`src/rtl/snake_pkg.sv`:
```
// Shared definitions for the snake game score readout.
// Provides the converter FSM state encoding, active-low seven-segment codes
// ({g,f,e,d,c,b,a}) for digits 0-9 plus a blank code, and digit_to_seg(),
// which maps a BCD nibble to its segment pattern.
package snake_pkg;

    typedef enum logic [1:0] {
        StIdle  = 2'd0,
        StShift = 2'd1,
        StDone  = 2'd2
    } conv_state_e;

    localparam logic [6:0] SEG_0     = 7'b1000000;
    localparam logic [6:0] SEG_1     = 7'b1111001;
    localparam logic [6:0] SEG_2     = 7'b0100100;
    localparam logic [6:0] SEG_3     = 7'b0110000;
    localparam logic [6:0] SEG_4     = 7'b0011001;
    localparam logic [6:0] SEG_5     = 7'b0010010;
    localparam logic [6:0] SEG_6     = 7'b0000010;
    localparam logic [6:0] SEG_7     = 7'b1111000;
    localparam logic [6:0] SEG_8     = 7'b0000000;
    localparam logic [6:0] SEG_9     = 7'b0010000;
    localparam logic [6:0] SEG_BLANK = 7'b1111111;

    // Non-decimal nibbles blank the digit.
    function automatic logic [6:0] digit_to_seg(input logic [3:0] d);
        logic [6:0] s;
        case (d)
            4'd0:    s = SEG_0;
            4'd1:    s = SEG_1;
            4'd2:    s = SEG_2;
            4'd3:    s = SEG_3;
            4'd4:    s = SEG_4;
            4'd5:    s = SEG_5;
            4'd6:    s = SEG_6;
            4'd7:    s = SEG_7;
            4'd8:    s = SEG_8;
            4'd9:    s = SEG_9;
            default: s = SEG_BLANK;
        endcase
        return s;
    endfunction

endpackage

```
`src/rtl/bin2bcd8.sv`:
```
// Iterative 8-bit binary to 3-digit BCD converter (double dabble).
// Ports:
//   clk    in   clock, rising edge
//   reset  in   asynchronous active-high reset
//   start  in   begin a conversion of bin (honoured only when idle)
//   bin    in   8-bit binary value
//   bcd    out  latched result {hundreds,tens,units}
//   busy   out  high from the start edge until the result is latched (9 cycles)
module bin2bcd8
    import snake_pkg::*;
(
    input  logic        clk,
    input  logic        reset,
    input  logic        start,
    input  logic [7:0]  bin,
    output logic [11:0] bcd,
    output logic        busy
);

    conv_state_e state_q, state_d;
    logic [19:0] work_q, work_d;  // {hundreds, tens, units, binary}
    logic [2:0]  cnt_q, cnt_d;
    logic [11:0] bcd_q, bcd_d;
    logic        busy_q, busy_d;
    logic [19:0] adj;

    always_comb begin
        state_d = state_q;
        work_d  = work_q;
        cnt_d   = cnt_q;
        bcd_d   = bcd_q;
        busy_d  = busy_q;
        adj     = work_q;
        case (state_q)
            StIdle: begin
                if (start) begin
                    work_d  = {12'd0, bin};
                    cnt_d   = 3'd0;
                    busy_d  = 1'b1;
                    state_d = StShift;
                end
            end
            StShift: begin
                for (int i = 0; i < 3; i++) begin
                    if (adj[8 + 4*i +: 4] >= 4'd5) begin
                        adj[8 + 4*i +: 4] = adj[8 + 4*i +: 4] + 4'd3;
                    end
                end
                work_d = adj << 1;
                cnt_d  = cnt_q + 3'd1;
                if (cnt_q == 3'd7) begin
                    state_d = StDone;
                end
            end
            StDone: begin
                bcd_d   = work_q[19:8];
                busy_d  = 1'b0;
                state_d = StIdle;
            end
            default: state_d = StIdle;
        endcase
    end

    always_ff @(posedge clk or posedge reset) begin
        if (reset) begin
            state_q <= StIdle;
            work_q  <= '0;
            cnt_q   <= '0;
            bcd_q   <= '0;
            busy_q  <= 1'b0;
        end else begin
            state_q <= state_d;
            work_q  <= work_d;
            cnt_q   <= cnt_d;
            bcd_q   <= bcd_d;
            busy_q  <= busy_d;
        end
    end

    assign bcd  = bcd_q;
    assign busy = busy_q;

endmodule

```
`src/rtl/score_display_driver.sv`:
```
// Snake score readout: converts the 8-bit score to BCD and scans it onto a
// 4-digit common-anode seven-segment display (digit 0 = units, 3 = blank).
// Parameters: CLK_HZ, REFRESH_HZ (digit-advance rate, CLK_HZ/REFRESH_HZ >= 2).
// Ports:
//   clk    in   board clock, rising edge
//   reset  in   asynchronous active-high reset
//   score  in   binary score, same clock domain
//   an     out  digit enables, active-low, one-hot
//   seg    out  segments {g,f,e,d,c,b,a}, active-low
//   dp     out  decimal point, active-low, always off
//   bcd    out  latched conversion result {hundreds,tens,units}
//   busy   out  conversion in progress
// Build option: define SCORE_LZ_BLANK_EN to blank leading zeros on the
// hundreds and tens digits.
module score_display_driver
    import snake_pkg::*;
#(
    parameter int unsigned CLK_HZ     = 100_000_000,
    parameter int unsigned REFRESH_HZ = 1000
) (
    input  logic        clk,
    input  logic        reset,
    input  logic [7:0]  score,
    output logic [3:0]  an,
    output logic [6:0]  seg,
    output logic        dp,
    output logic [11:0] bcd,
    output logic        busy
);

    localparam int unsigned DIV = CLK_HZ / REFRESH_HZ;
    localparam int unsigned PW  = (DIV > 1) ? $clog2(DIV) : 1;
    localparam logic [PW-1:0] PrescMax = PW'(DIV - 1);

    logic [7:0]    last_score_q, last_score_d;
    logic [PW-1:0] presc_q, presc_d;
    logic [1:0]    idx_q, idx_d;
    logic [3:0]    an_q, an_d;
    logic [6:0]    seg_q, seg_d;
    logic          start;

    // busy is low only while the converter is idle, so a change seen during a
    // conversion waits and is re-compared once the converter returns to idle.
    assign start = !busy && (score != last_score_q);

    bin2bcd8 u_conv (
        .clk   (clk),
        .reset (reset),
        .start (start),
        .bin   (score),
        .bcd   (bcd),
        .busy  (busy)
    );

    always_comb begin
        last_score_d = start ? score : last_score_q;
        if (presc_q == PrescMax) begin
            presc_d = '0;
            idx_d   = idx_q + 2'd1;
        end else begin
            presc_d = presc_q + 1'b1;
            idx_d   = idx_q;
        end
    end

    always_comb begin
        an_d  = ~(4'b0001 << idx_q);
        seg_d = SEG_BLANK;
        unique case (idx_q)
            2'd0: seg_d = digit_to_seg(bcd[3:0]);
            2'd1: begin
`ifdef SCORE_LZ_BLANK_EN
                if (bcd[11:4] == 8'd0) seg_d = SEG_BLANK;
                else                   seg_d = digit_to_seg(bcd[7:4]);
`else
                seg_d = digit_to_seg(bcd[7:4]);
`endif
            end
            2'd2: begin
`ifdef SCORE_LZ_BLANK_EN
                if (bcd[11:8] == 4'd0) seg_d = SEG_BLANK;
                else                   seg_d = digit_to_seg(bcd[11:8]);
`else
                seg_d = digit_to_seg(bcd[11:8]);
`endif
            end
            2'd3: seg_d = SEG_BLANK;
        endcase
    end

    always_ff @(posedge clk or posedge reset) begin
        if (reset) begin
            last_score_q <= '0;
            presc_q      <= '0;
            idx_q        <= '0;
            an_q         <= 4'b1111;
            seg_q        <= SEG_BLANK;
        end else begin
            last_score_q <= last_score_d;
            presc_q      <= presc_d;
            idx_q        <= idx_d;
            an_q         <= an_d;
            seg_q        <= seg_d;
        end
    end

    assign an  = an_q;
    assign seg = seg_q;
    assign dp  = 1'b1;

endmodule

```
`config.mk`:
```
export PLATFORM = asap7
export DESIGN_NAME = score_display_driver
export DESIGN_NICKNAME = d
export VERILOG_FILES = /design/src/rtl/snake_pkg.sv /design/src/rtl/bin2bcd8.sv /design/src/rtl/score_display_driver.sv
export SDC_FILE = /design/constraint.sdc
export NUM_CORES = 1
export LEC_CHECK = 0
export ABC_CLOCK_PERIOD_IN_PS = 642
export BUFFER_PORTS_ARGS = -buffer_cell BUFx4_ASAP7_75t_R
export CORE_UTILIZATION = 60
export CORNER = WC
export DETAILED_ROUTE_END_ITERATION = 12
export HOLD_SLACK_MARGIN = 2.0
export PLACE_DENSITY = 0.78
export SLEW_MARGIN = 20
export SYNTH_ARGS = -nofsm -noshare
export SYNTH_HDL_FRONTEND = slang
export SYNTH_HIERARCHICAL = 1
export SYNTH_MINIMUM_KEEP_SIZE = 0
export SYNTH_SLANG_ARGS = --single-unit
```
`constraint.sdc`:
```
# times in ps, capacitances in fF
create_clock -name clk -period 642 [get_ports clk]
set_input_delay 96.3 -clock clk [delete_from_list [all_inputs] [get_ports clk]]
set_output_delay 96.3 -clock clk [all_outputs]
set_load 2 [all_outputs]
```
### Word level (Yosys, flattened, before mapping)

Memories as Yosys holds them, arrays and structs flattened.
Cells that the tools add are included.

* logic and storage cells: 57
* output and inout port bits: 25
* bits of input ports: 10
* memories: 3
* memory bits (read-only): 336
* flip-flop bits (word level): 76

* order comparisons: 3
* muxes and demuxes: 14
* bitwise gates (word level): 1
* reduce and logical (&&, ||, !) cells: 9
* shift operators: 1
* eq/ne operators: 10
* add/subtract/negate cells: 6

Memories
* (name not given): words 16, width 7, read ports 1, clocked after memory_dff 0, wr ports 0, RTL line snake_pkg.sv:28 `case (d)`
* (name not given): words 16, width 7, read ports 1, clocked after memory_dff 0, wr ports 0, RTL line snake_pkg.sv:28
* (name not given): words 16, width 7, read ports 1, clocked after memory_dff 0, wr ports 0, RTL line snake_pkg.sv:28

Operators with widths (count)
* $pmux W20 S2: 1
* $pmux W7 S4: 1
* $mux W20: 1
* $add A17 B1 Y17 const B: 1
* $eq A17 B17 Y1 const B: 1
* $mux W17: 1
* $ge A4 B3 Y1 const B: 3
* $add A4 B2 Y4 const B: 2
* $mux W4: 2
* $ne A8 B8 Y1: 1
* $eq A2 B2 Y1 const B: 3
* $mux W3: 2
* $pmux W3 S2: 1
* $reduce_and A2 Y1: 3
* $eq A2 B1 Y1 const B: 2
* $logic_not A2 Y1: 2
* $mux W2: 2
* $not A4 Y4: 1
* $pmux W2 S2: 1
* $reduce_bool A2 Y1: 2
* $shl A1 B2 Y4 const A: 1
* $add A3 B1 Y3 const B: 1
* $add A3 B2 Y3 const B: 1
* $eq A3 B3 Y1 const B: 1
* 7 further kinds: 7

### Logic depth before layout (Yosys ltp)

Gate-level depths: netlist of the first run.

* depth after elaboration: 4
* depth in mapped cells: 10
* mapped depth without buffers: 7

### Modules after synthesis

The synthesis of the first run kept the hierarchy.

Modules (own cells, without submodules)
* score_display_driver: area an instance 33.213 µm², cells an instance 234, sequential area each 14.405 µm², instances 1
* bin2bcd8: area an instance 28.723 µm², cells an instance 198, sequential area each 14.405 µm², instances 1

### Worst setup path before layout of the first run

Ideal clock, no wire load.

* kind: register to register
* start point: register last_score_q[5]
* end point: register u_conv.work_q[1]
* period minus slack after synthesis: 538.7 ps
* buffers on the path: 3
* slack: 103.3 ps
* data required time: 604.9 ps
* arrival time: 501.6 ps
* stages on the path, launching flop included: 11
* library setup time: 37.1 ps
* cell sequence: DFFASRHQNx1 > XOR2x2 > AND4x1 > AO21x1 > BUFx2 > BUFx2 > INVx1 > OA21x2 > BUFx12f > OA211x2 > AOI21x1

* cells in the longest elaborated chain, start to end: 4

Ends and longest elaborated chain
* start, declared: RTL line score_display_driver.sv:35 `logic [7:0] last_score_q, last_score_d;`
* start signal, assigned: RTL line score_display_driver.sv:99 `last_score_q <= last_score_d;`
* $ne A8 B8 Y1: RTL line score_display_driver.sv:44 `assign start = !busy && (score != last_score_q);`
* $logic_and A1 B1 Y1: RTL line score_display_driver.sv:44
* named net start: RTL line score_display_driver.sv:40 `logic start;`
* $ne A2 B2 Y1 (no line)
* $reduce_and A2 Y1 (no line)
* end signal, assigned: RTL line bin2bcd8.sv:73 `work_q <= work_d;`
* end, declared: RTL line bin2bcd8.sv:21 `logic [19:0] work_q, work_d;`

The timed path passes the listed nets, and every way through them passes these cells.
A chain may end at the register's enable or synchronous reset.

### Worst setup path in the final report of the first run

* start point: register presc_q[0]
* end point: register presc_q[15]

* cells in the longest elaborated chain, start to end: 2
* elaborated cells on any way between the ends: 3
* those cells by class: add/sub (1); eq/ne (1); mux (1)

Ends and longest elaborated chain
* start, declared: RTL line score_display_driver.sv:36 `logic [PW-1:0] presc_q, presc_d;`
* start signal, assigned: RTL line score_display_driver.sv:100 `presc_q <= presc_d;`
* $add A17 B1 Y17 / $eq A17 B17 Y1 (equally long branches): RTL line score_display_driver.sv:61, score_display_driver.sv:57
* $mux W17 (*): RTL line score_display_driver.sv:57 `if (presc_q == PrescMax) begin`

Mark *: on every way between the ends. The rest lies on a longest branch, timed or not.

==> results of run 1 <==
## cell usage after synthesis (2+ instances only)
library cell | count | share of area
OR5x2 | 2 | 0.0042
AO21x1 | 30 | 0.042
AND3x1 | 5 | 0.0071
OA21x2 | 37 | 0.061
AOI21x1 | 7 | 0.013
OR3x1 | 19 | 0.027
XNOR2x2 | 11 | 0.028
OAI21x1 | 15 | 0.028
OAI22x1 | 6 | 0.014
NOR2x1 | 10 | 0.014
OR2x4 | 2 | 0.0038
INVx1 | 62 | 0.044
TIEHIx1 | 2 | 0.0014
BUFx2 | 26 | 0.031
AO22x1 | 2 | 0.0042
OA211x2 | 16 | 0.030
BUFx6f | 2 | 0.0047
XOR2x2 | 12 | 0.031
AND2x2 | 13 | 0.018
DFFASRHQNx1 | 76 | 0.47
OR4x1 | 7 | 0.012
AO32x1 | 5 | 0.0094
AND4x1 | 6 | 0.0099
AO221x1 | 7 | 0.016
NAND2x1 | 33 | 0.047
BUFx3 | 4 | 0.0056
OR2x2 | 8 | 0.011
## area by class of cell
class,count,area [um2]
sequential,76,28.8
clock buffer,10,0.860
multi-input combinational,258,27.5
timing repair buffer,38,3.88
fill,528,30.8
inverter,63,2.81
clock inverter,6,0.758
tie,77,3.37
tap,74,2.16
## worst max-delay path, cell delays in order, from the launching register on
cell and delay [ps]:
DFFASRHQNx1 131, OR5x2 101, OR5x2 106, OR3x1 59
OAI21x1 20, OA211x2 42
## power groups by stage
stage               sequential [mW]  clock, mW  combinational (mW)
finish                        0.185     0.0627               0.293
global placement              0.188          0               0.286
floorplan                     0.175          0               0.271
global route                  0.188     0.0671               0.306
CTS                           0.185     0.0629               0.292
detailed placement            0.188          0               0.292
## layer usage
layer	global-route usage	part of all wire	vias up
M1	-	-	1546
M2	0.186	0.36	2227
M3	0.182	0.54	197
M4	0.0183	0.069	36
M5	0.0311	0.032	0
M6	0	0	0
M7	0	0	-
## layout by cell type, fill, tap and decap left out, drive strengths merged, types with 15 or more instances in the layout
cell type  netlist  final
OA211           16     16
TIEHI            2     77
OAI21           15     15
NAND2           33     33
AO21            30     30
BUF             33     48
OR3             19     19
OA21            37     37
INV             63     68
DFFASRHQN       76     76
## metrics by stage
stage	util	cells	hold slack [ps]	power [mW]
final	0.695	602	13.0	0.541
after floorplan	-	507	79.2	0.446
after detailed placement	0.676	584	82.5	0.480
after global placement	0.676	584	82.0	0.474
after global routing	0.695	602	3.26	0.561
after CTS	0.692	600	27.3	0.540
## logic make-up after synthesis
group	share of synthesized area
buffers and inverters	0.0902
AOI/OAI and AO/OA	0.222
xor gates and xnor gates	0.0624
other	0.00141
DFF	0.465
and+or+nand+nor	0.159
## state kept, by name, indices dropped and copies added, names as in the netlist
| name | count |
|---|---|
| u_conv/state_q | 2 |
| u_conv/busy | 1 |
| an | 4 |
| seg | 7 |
| u_conv/work_q | 20 |
| u_conv/bcd | 12 |
| last_score_q | 8 |
| idx_q | 2 |
| u_conv/cnt_q | 3 |
| presc_q | 17 |
## worst min path at each step
stage                                         endpoint  slack, ps  cells past startpoint                         start
after CTS                  last_score_q[2]$_DFFE_PP0P_         27                      2                      score[2]
after global placement    u_conv/work_q[5]$_DFFE_PP0P_         82                      1  u_conv/work_q[5]$_DFFE_PP0P_
final                          u_conv/busy$_DFFE_PP0P_         13                      2                         reset
after detailed placement  u_conv/work_q[6]$_DFFE_PP0P_         82                      1  u_conv/work_q[6]$_DFFE_PP0P_
after global routing      u_conv/work_q[0]$_DFFE_PP0P_          3                      2                         reset
after floorplan           u_conv/work_q[1]$_DFFE_PP0P_         79                      1  u_conv/work_q[1]$_DFFE_PP0P_
==> flow_results.org, run 1 <==
** Setup path
- Tracing the worst setup path back leads to its startpoint at presc_q[0]$_DFF_PP0_.
- The worst setup path is launched from a register.
- Worst-case register-to-register setup slack :: between 150 and 200 ps
- STA classifies the critical path endpoint as a register.
- Following the worst setup path forward leads to its endpoint at presc_q[15]$_DFF_PP0_.
- Launch point of the worst reg-to-reg path :: presc_q[0]$_DFF_PP0_
- Critical R2R Capture :: presc_q[15]$_DFF_PP0_
- At the worst endpoint, the arrival time is 561 ps.
- Required time reported for the critical path endpoint :: ~700 ps
- The setup path with the least slack is of type register to register.
- Along the worst path, the maximum fanout reaches 5.
- Worst reg2reg path depth :: 5

** Power
- P per Cell Area :: slightly below 8000 nW/um2
- The share of total power dissipated in sequential elements is 0.342.
- Comb power frac :: 0.541
- The share of total power dissipated in the clock network is 0.116.
- Summed over all cells, the static leakage comes to 646 nW.
- Internal power comes to 325 uW.
- Peak ir drop on the vdd network :: approximately 0.003 V
- Summed over all nets, the switching power comes to 215 uW.
- Of the total power, the share spent switching nets is 0.398.

** Finish
- 0 antenna diodes ended up in the layout.
- From synthesis to final layout, the design area changed by 13.2%.
- Final design instance area without fill :: roughly 70 um2
- Proportion of layout cells with a drive suffix above 1 :: 0.303
- At the end of the flow, the number of nets in the layout was approximately 530.

** Route
- M4 wirelength from detailed routing :: between 60 and 70 um
- In the routed design, unresolved DRC markers number 0.
- Across all layers, the routed design uses ~4000 vias.
- Routed WL per cell :: ~1.7 um
- Mean number of vias per cell :: 6.65
- M3 layer wire length in the routed design :: about 550 um
- The first routing iteration left just over 80 violations.
- Sum of routed wire segments on M2 :: about 360 um
- Once detail routing completed, the nets flagged for antenna violations numbered 0.
- Final wirelength :: roughly 1000 um
- The first TritonRoute pass finished after 4 iterations.

** Global routing
- Summed over all layers, the global routing overflow is 0.
- Maximum number of pins on one net before global-route repair :: 39
- Vias in the first global route :: 3701
- Global-route wire length before repair :: 1670 um
- In the global route stage, overall resource usage came out at 0.0854.

** Run status
- Status :: finished clean

** Clocking
- CTS resizes :: 0
- Post-CTS clock slew at the launch and capture registers of the worst setup and hold paths :: roughly 67 ps
- # hold bufs at CTS :: 0
- The longest clock path from root to sink contains 2 buffers.
- Clock net sink count :: 76
- TritonCTS built the clock tree.
- Clock insertion delay at the later pin of the skew report :: between 100 and 150 ps
- The cell sitting at the root of the clock tree is a BUFx2.
- Post-CTS setup repair buffer count :: 0
- CTS H-Tree Depth :: 3
- CTS Buf Count :: 9

** Place
- Pre-CTS setup slack :: around 150 ps
- Detailed placement ended at an HPWL of around 730 um.
- After detailed placement, the total cell area comes to 68.2 um2.
- Routability-driven placement finished with a final weighted congestion of ~0.53.
- Count of buffers inserted at the top-level ports :: 33

** Floorplanning
- In this run the horizontal extent of the chip is around 12 um.
- Initial Utilization :: 0.614
- Core Footprint :: ~100 um2
- The floorplan step set the die height to 12.2 um.
- Placement row count :: 37
- Number of ports placed on the die boundary :: 35
- Area enclosed by the die boundary :: around 150 um2

** Timing
- The routed design could run at a clock period as short as about 490 ps.
- Final TNS setup :: 0 ps
- Setup violations remaining at the end of the flow were counted as 0.
- For the pin with the worst max-slew slack, the measured transition is 215 ps.
- Rel. slew slack :: 0.327
- Final period utilization :: 0.759
- Unrepaired setup endpoints after global routing :: false
- Number of max-slew violations in the final report :: 0
- For this run, the top clock speed supported by timing is 2050 MHz.
- Final hold viol count :: 0
- Final Skew :: ~12 ps
- Post-layout worst setup margin :: 155 ps

** Logic synthesis
- Share of synthesized registers carrying an async set or reset :: 1.00
- The cell area that synthesis handed to floorplanning was roughly 62 um2.
- Primary FF master, synth :: DFFASRHQNx1
- In the synthesized netlist, the number of instances is around 430.
- The average instance in the mapped netlist occupies 0.143 um2.
- Synthesis inferred 76 register bits.
- Part of the Yosys area used for sequential elements :: 0.465
- Distinct cells, synth :: 34
- Yosys printed 33 warnings.

** Min path
- The min-delay analysis places its worst path in the category input pin to async pin.

** Flow run
- The tool flagged a number of max-cap violations equal to 0.
No activity file was read; power rests on OpenSTA's default activity.
==> inputs of run 2 (changes only) <==
--- a/config.mk
+++ b/config.mk
@@ -5,7 +5,8 @@
 export SDC_FILE = /design/constraint.sdc
 export NUM_CORES = 1
 export LEC_CHECK = 0
-export ABC_CLOCK_PERIOD_IN_PS = 642
+export ABC_AREA = 1
+export ABC_CLOCK_PERIOD_IN_PS = 450
 export BUFFER_PORTS_ARGS = -buffer_cell BUFx4_ASAP7_75t_R
 export CORE_UTILIZATION = 60
 export CORNER = WC
==> constraint.sdc (replaced) <==
# times in ps, capacitances in fF
create_clock -name clk -period 450 [get_ports clk]
set_input_delay 67.5 -clock clk [delete_from_list [all_inputs] [get_ports clk]]
set_output_delay 67.5 -clock clk [all_outputs]
set_load 2 [all_outputs]
==> run 2 against run 1 <==
Net effect:
- sequential share of layout area decreased by 4.9 points
- sequential power grew 37%
- global-route usage increased by 0.099 points
- wire length is 7.1% higher
- first-iteration DRC count grew 29%
- clock-buffer cell count rose by 4
- non-clock buffer count grew 3
- final cell count grew 15%
- setup slack worse by 130 ps
- maximum frequency up 15%
- via count is 7.3% higher
- largest cell class is now multi-input gates
==> flow_results.org, run 2 <==
** Setup path
- Slowest cell on the critical path :: DFFASRHQNx1
- End of the critical path :: u_conv/work_q[19]$_DFFE_PP0P_
- The worst register-to-register path ends at u_conv/work_q[19]$_DFFE_PP0P_.
- Top delay family on crit path :: flip-flops
- Together, buffers and inverters on the worst path number 1.
- Kind of end point of the critical path :: register
- Sort of element at the start of the critical path :: register
- List of cells traversed by the critical path :: XOR2x2, NAND2x1, NOR2x1, AOI21x1, OAI21x1, BUFx2, AND2x2, AO21x1
- The most critical setup path has its startpoint at last_score_q[2]$_DFFE_PP0P_.
- Critical path data arrival time :: 487 ps
- Launch point of the worst reg-to-reg path :: last_score_q[2]$_DFFE_PP0P_
- The largest single stage delay on the critical path is roughly 120 ps.
- The worst setup path is of the register to register kind.
- Logic depth of the worst path, buffers included :: 8
- Worst-case register-to-register setup slack :: 25 ps
- In this run the worst path has a maximum fanout of 9.
- Worst reg2reg path depth :: 8
- Required time reported for the critical path endpoint :: 512 ps

** Place
- After detailed placement, the design holds a cell count of between 600 and 700.
- The congestion estimate from routability-driven global placement came to ~0.51.
- The HPWL after detailed placement is roughly 850 um.
- Buffers placed on the I/O ports in this run total 33.

** Finish
- Fill count :: around 600
- Commonest non-fill, non-tap cell in the layout :: TIEHIx1
- The number of antenna diodes in the final layout is 0.
- Once layout is complete, the cells apart from fillers number between 600 and 700.
- Core occupancy in the finished layout :: 0.707
- Of the cells placed in the final design, the portion with a size suffix greater than 1 is 0.231.
- Layout net count :: between 600 and 700
- Commonest cells after routing, fill and taps aside :: TIEHIx1 (77), DFFASRHQNx1 (76), INVx1 (71)
- The register with the most flip-flops in the layout has 20 of them.
- Synthesis-to-finish area growth :: 15.2%
- More flip-flops sit in one register than any other, and that register is u_conv/work_q.

** Route
- Mean number of vias per cell :: a little over 6
- Final wirelength :: 1080 um
- For this run, the detailed router's first-pass iteration total came to 4.
- M3 layer wire length in the routed design :: 594 um
- The final route contains ~4300 vias.
- Routed WL per cell :: around 1.6 um
- After the first detailed-routing iteration, the DRC count stood at between 100 and 150.
- Top sig layer :: M5
- Antenna-violating nets left :: 0
- In the final routing, the length of wire on M2 measures about 400 um.
- M4 wirelength from detailed routing :: ~65 um
- In the routed design, unresolved DRC markers number 0.

** Flow run
- Number of max-cap violations :: 0

** Power
- Summing internal, switching and leakage power gives roughly 800 uW.
- Power spread over the standard cell area amounts to about 10000 nW/um2.
- IR analysis of the VDD net gives a maximum drop of between 0.006 and 0.007 V.
- Leak pwr :: ~770 nW

** Logic synthesis
- By area the synthesized netlist is led by DFFASRHQNx1 (42%), OAI21x1 (8.8%), NAND2x1 (7.5%).
- Yosys printed 33 warnings.
- Synthesis produced roughly 500 cells.
- Most frequent cell after synthesis :: DFFASRHQNx1
- The share of synthesized area in the top cell type comes to 0.417.
- Part of the Yosys area used for sequential elements :: 0.417
- The cell area that synthesis handed to floorplanning was between 60 and 70 um2.
- Avg Cell Area, Syn :: approximately 0.14 um2
- Ranked by instance count, the synthesized netlist is headed by DFFASRHQNx1 (76), INVx1 (73), NAND2x1 (59), OAI21x1 (52), NOR2x1 (45).
- Number of synthesized register bits :: 76
- The largest total area in the synthesized netlist belongs to DFFASRHQNx1.
- Primary FF master, synth :: DFFASRHQNx1
- Synthesis instantiated 34 different standard cells from the library.
- After synthesis, the share of flip-flops with an asynchronous set or reset is 1.00.

** Clocking
- CTS Buf Count :: 9
- Clock root cell :: BUFx4
- Post-CTS setup repair buffer count :: 0
- Clock tree synthesis found a total of 76 sinks.
- CTS resizes :: 0
- The H-tree was split into 3 levels.
- After clock tree synthesis, the flow added hold-fix buffers numbering 0.
- The later pin in the worst-skew pair is clocked with a latency of between 90 and 100 ps.
- Maximum count of clock buffers along a single path :: 2
- CTS tree :: built
- Clock-pin slew was measured on the worst setup and hold paths at approximately 36 ps.

** Floorplanning
- The core region is about 110 um2.
- Measured along the y axis, the die boundary spans around 13 um.
- The floorplan step set the die width to 12.7 um.
- Initial Utilization :: 0.614
- Placement row count :: 39
- The die covers roughly 160 um2.
- During I/O placement, the number of pins put on the boundary was 35.

** Timing
- Setup repair after global routing left no endpoint under its margin.
- The final-report max-slew violation count was 0.
- Final Hold Slack :: about 9.6 ps
- Static timing analysis puts the maximum clock frequency at between 2000 and 2500 MHz.
- Final TNS setup :: 0 ps
- Minimum clock period after layout :: roughly 430 ps
- Transition at the pin with the smallest max-transition slack :: about 230 ps
- Of the available clock period, the critical path in the final layout requires 0.945.
- Measured against its own limit, the worst slew margin works out to 0.295.
- Setup violations remaining at the end of the flow were counted as 0.
- Between clock sinks in the finished design, the worst skew comes to just under 7 ps.
- The count of endpoints failing hold in the final timing report is 0.

** Global routing
- The via count of the first global-routing pass is 4259.
- Maximum number of pins on one net before global-route repair :: 31
- After global routing the overflow that remains totals 0.
- In the global route stage, overall resource usage came out at 0.0864.
- Global-route wire length before repair :: between 1500 and 2000 um

** Run status
- The flow ran to the end, and the final reports show no timing, DRC or antenna violations.

** Min path
- In this run the worst hold path is classified as input pin to async pin.
run 2: cells by family (layout without fill, tap and decap cells):
logic type / after synthesis / in the layout / share of synthesized area
and+or+nand+nor: 169 / 169 / 0.241
AOI/OAI and AO/OA: 128 / 128 / 0.202
buffers and inverters: 90 / 133 / 0.0663
DFF: 76 / 76 / 0.417
xor gates and xnor gates: 31 / 31 / 0.0722
other: 2 / 77 / 0.00127
run 2: area by class of cell:
type	instances	area, um2	share of cell area
Inverter	78	3.53	0.0443
Multi-Input combinational cell	328	35.6	0.447
Tie cell	77	3.37	0.0423
Clock buffer	14	1.85	0.0233
Tap cell	78	2.27	0.0286
Timing Repair Buffer	41	4.17	0.0524
Sequential cell	76	28.8	0.362
run 2: where the power goes:
group	switching, mW	internal [mW]	total [mW]
clock network	0.0502	0.0601	0.110
logic	0.238	0.201	0.440
registers	0.0427	0.210	0.253
total	0.331	0.471	0.803
run 2: per-layer routing:
layer	vias up	track usage
M5	0	0.0229
M4	31	0.0212
M7	-	0
M6	0	0
M2	2374	0.188
M1	1720	-
M3	173	0.189
run 2: through the flow:
| step | worst slack [ps] | area (um2) |
|---|---|---|
| final | 24.7 | 79.6 |
| after global placement | 37.1 | 77.4 |
| after global routing | 13.9 | 79.6 |
| after detailed placement | 34.2 | 77.8 |
| after floorplan | -28.9 | 72.4 |
| after CTS | 27.7 | 79.6 |
run 2: worst register-to-register path, stage delays in order, from the launching register on:
cell and delay [ps]:
DFFASRHQNx1 115, XOR2x2 64, NAND2x1 15, NOR2x1 19
AOI21x1 19, OAI21x1 31, BUFx2 65, AND2x2 46
AO21x1 23
run 2: worst min path at each step:
| stage | start | end |
|---|---|---|
| 2_1_floorplan | score[0] | u_conv/work_q[0]$_DFFE_PP0P_ |
| 3_3_place_gp | u_conv/work_q[4]$_DFFE_PP0P_ | u_conv/work_q[4]$_DFFE_PP0P_ |
| 3_5_place_dp | u_conv/work_q[5]$_DFFE_PP0P_ | u_conv/work_q[5]$_DFFE_PP0P_ |
| 4_1_cts | reset | u_conv/bcd[10]$_DFFE_PP0P_ |
| 5_1_grt | reset | u_conv/work_q[19]$_DFFE_PP0P_ |
| 6_report | reset | u_conv/bcd[10]$_DFFE_PP0P_ |
==> inputs of run 3 (changes only) <==
--- a/config.mk
+++ b/config.mk
@@ -10,9 +10,12 @@
 export BUFFER_PORTS_ARGS = -buffer_cell BUFx4_ASAP7_75t_R
 export CORE_UTILIZATION = 60
 export CORNER = WC
+export CTS_BUF_LIST = BUFx8_ASAP7_75t_R
+export CTS_CLUSTER_SIZE = 20
 export DETAILED_ROUTE_END_ITERATION = 12
 export HOLD_SLACK_MARGIN = 2.0
 export PLACE_DENSITY = 0.78
+export RECOVER_POWER = 25
 export SLEW_MARGIN = 20
 export SYNTH_ARGS = -nofsm -noshare
 export SYNTH_HDL_FRONTEND = slang
==> run 3 against run 2 <==
Net effect:
- the flow now finishes with violations (slew limit)
- via count fell by 0.21%
- sequential cell count did not move
- die area unchanged
- clock-buffer cell count fell by 2
- critical path depth unchanged
==> flow_results.org, run 3 (synthesis gave the netlist of run 2 again) <==
** Setup path
- The endpoint identified for the worst register-to-register timing path is u_conv/work_q[19]$_DFFE_PP0P_.
- Kind of end point of the critical path :: register
- The critical path goes through XOR2x2, NAND2x1, NOR2x1, AOI21x1, OAI21x1, BUFx2, AND2x2, AO21x1.
- For the worst flop-to-flop path, the logic depth is 8.
- By startpoint and endpoint, the worst setup path is classified as register to register.
- STA classifies the critical path startpoint as a register.
- STA puts the critical path data required time at 496 ps.
- Slowest cell delay on critical path :: 111 ps
- Critical path data arrival time :: about 470 ps
- The setup check on the worst reg-to-reg path leaves a slack of just over 30 ps.
- Slowest cell on the critical path :: DFFASRHQNx1
- Critical-path maximum fanout :: 9
- In this run the critical register-to-register path is launched from last_score_q[2]$_DFFE_PP0P_.

** Floorplanning
- Area enclosed by the die boundary :: approximately 160 um2
- Initial Utilization :: 0.614
- The core region is about 110 um2.
- Die width :: approximately 13 um
- Placement row count :: 39
- Number of ports placed on the die boundary :: 35
- Die height :: around 13 um

** Route
- For this run, the detailed router's first-pass iteration total came to 4.
- Final wirelength :: roughly 1100 um
- Antenna-violating nets left :: 0
- For this run, design rule violations remaining after detail routing come to 0.
- Dividing the detail-routed wire length by the instance count gives 1.55 um.
- Using the TritonRoute via totals, the vias-per-cell ratio works out to just over 6.
- Number of DRC markers in iteration 0 :: between 60 and 70
- Detailed routing inserted a total of about 4300 vias.

** Timing
- Transition at the pin with the smallest max-transition slack :: approximately 440 ps
- Setup violations remaining at the end of the flow were counted as 0.
- Post-layout worst setup margin :: 30.9 ps
- For the finished layout, the period the worst path requires is between 400 and 500 ps.
- Rel. slew slack :: -0.379
- Final hold viol count :: 0
- Number of max-slew violations in the final report :: 31
- Unrepaired setup endpoints after global routing :: false
- Final Skew :: 4.53 ps
- Maximum operating frequency :: approximately 2400 MHz
- Final period utilization :: 0.931

** Clocking
- Post-CTS clock slew at the launch and capture registers of the worst setup and hold paths :: ~24 ps
- # hold bufs at CTS :: 0
- CTS tree :: built
- In this run, CTS created clock tree buffers numbering 9.
- Post-CTS setup repair buffer count :: 0
- In this run the number of H-tree levels came out at 3.
- Clock net sink count :: 76
- Clock latency on the worst-skew pair, taken at its later pin, is approximately 76 ps.
- The root buffer cell chosen for the clock tree is BUFx8.
- Once the clock tree was built, the resizer swapped 0 gates to a different size.
- Maximum count of clock buffers along a single path :: 2

** Min path
- The path class of the tightest hold or removal check is input pin to register.
- The path with the worst hold slack has its endpoint at last_score_q[2]$_DFFE_PP0P_.
- Min-Delay Path Depth :: 3
- Worst min-delay path startpoint :: score[2]

** Finish
- Of the cells placed in the final design, the portion with a size suffix greater than 1 is 0.228.
- Non-filler instance count after layout :: 692
- The register with the most flip-flops in the layout has 20 of them.
- Number of diodes added for antenna fixing :: 0
- For this run, the post-layout net count is ~620.
- In the layout the commonest cells are TIEHIx1 (77), DFFASRHQNx1 (76), INVx1 (73).
- Compared with the post-synthesis result, the final layout area differs by 15.4%.
- Commonest non-fill, non-tap cell in the layout :: TIEHIx1
- Counting flops per register, the top entry is u_conv/work_q.

** Power
- Overall power :: 817 uW
- Fraction of power consumed by sequential logic :: 0.310
- P per Cell Area :: 10200 nW/um2
- The internal power of the cells totals about 480 uW.
- Peak ir drop on the vdd network :: between 0.006 and 0.007 V
- Clock Power Share :: 0.152
- Switching power summed over all nets :: between 300 and 400 uW
- Of the total power, the share spent switching nets is 0.408.
- Leak pwr :: ~770 nW
- Of the total power, combinational logic draws 0.537.

** Global routing
- GRT overflow :: 0
- The first global-routing pass estimated ~1900 um of wire.
- In the global route stage, overall resource usage came out at 0.0874.
- The via count of the first global-routing pass came to ~4300.
- Maximum number of pins on one net before global-route repair :: 31

** Place
- In this run, placement finished with an instance count of 678.
- Count of buffers inserted at the top-level ports :: 33
- GP Congestion :: just over 0.5
- At the placement stage, the worst setup path has a slack of roughly 34 ps.
- Detailed placement HPWL :: 851 um

** Run status
- Violated checks :: slew limit
- The run finished, with violations left.

** Flow run
- Number of max-cap violations :: 0
## run 3: layout make-up
type	instances	area (um2)
Clock buffer	12	2.10
Clock inverter	2	0.117
Fill cell	602	32.8
Inverter	78	3.50
Multi-Input combinational cell	328	35.6
Sequential cell	76	28.8
Tap cell	78	2.27
Tie cell	77	3.37
Timing Repair Buffer	41	3.97
## run 3: critical path, delay by kind of cell (launching register included)
| kind | cells | cell delay, ps |
|---|---|---|
| buffers and inverters | 1 | 64 |
| DFF | 1 | 111 |
| AOI/OAI and AO/OA | 3 | 72 |
| and+or+nand+nor | 3 | 78 |
| xor gates and xnor gates | 1 | 63 |
## run 3: power groups by stage
stage,registers [mW],logic (mW),clock network [mW]
final,0.254,0.439,0.124
after global routing,0.257,0.465,0.130
after CTS,0.254,0.441,0.125
after detailed placement,0.257,0.441,0
after global placement,0.255,0.432,0
after floorplan,0.246,0.386,0
## run 3: per-stage QoR
stage                     cell area, um2  setup TNS [ps]   util  hold slack, ps
after global routing                79.8               0  0.708            39.3
after floorplan                     72.4            -136      -            76.9
after detailed placement            77.8               0  0.691            85.7
final                               79.8               0  0.708            42.7
after CTS                           80.0               0  0.710            26.4
after global placement              77.4               0  0.688            85.0
## run 3: how the worst max path moves through the flow
stage | startpoint | to | slack [ps] | cells after the start
final | last_score_q[2]$_DFFE_PP0P_ | u_conv/work_q[19]$_DFFE_PP0P_ | 31 | 8
after floorplan | last_score_q[6]$_DFFE_PP0P_ | u_conv/work_q[9]$_DFFE_PP0P_ | -29 | 10
after global placement | score[5] | u_conv/work_q[19]$_DFFE_PP0P_ | 37 | 9
after CTS | last_score_q[2]$_DFFE_PP0P_ | u_conv/work_q[19]$_DFFE_PP0P_ | 31 | 8
after global routing | last_score_q[5]$_DFFE_PP0P_ | u_conv/work_q[7]$_DFFE_PP0P_ | 17 | 8
after detailed placement | score[5] | u_conv/work_q[19]$_DFFE_PP0P_ | 34 | 9
## run 3: routing by layer
| layer | global-route usage | wire [um] | vias to the layer above |
|---|---|---|---|
| M1 | - | - | 1720 |
| M2 | 0.188 | 392 | 2372 |
| M3 | 0.191 | 602 | 172 |
| M4 | 0.0286 | 64 | 25 |
| M5 | 0.0192 | 18 | 0 |
| M6 | 0 | 0 | 0 |
| M7 | 0 | 0 | - |
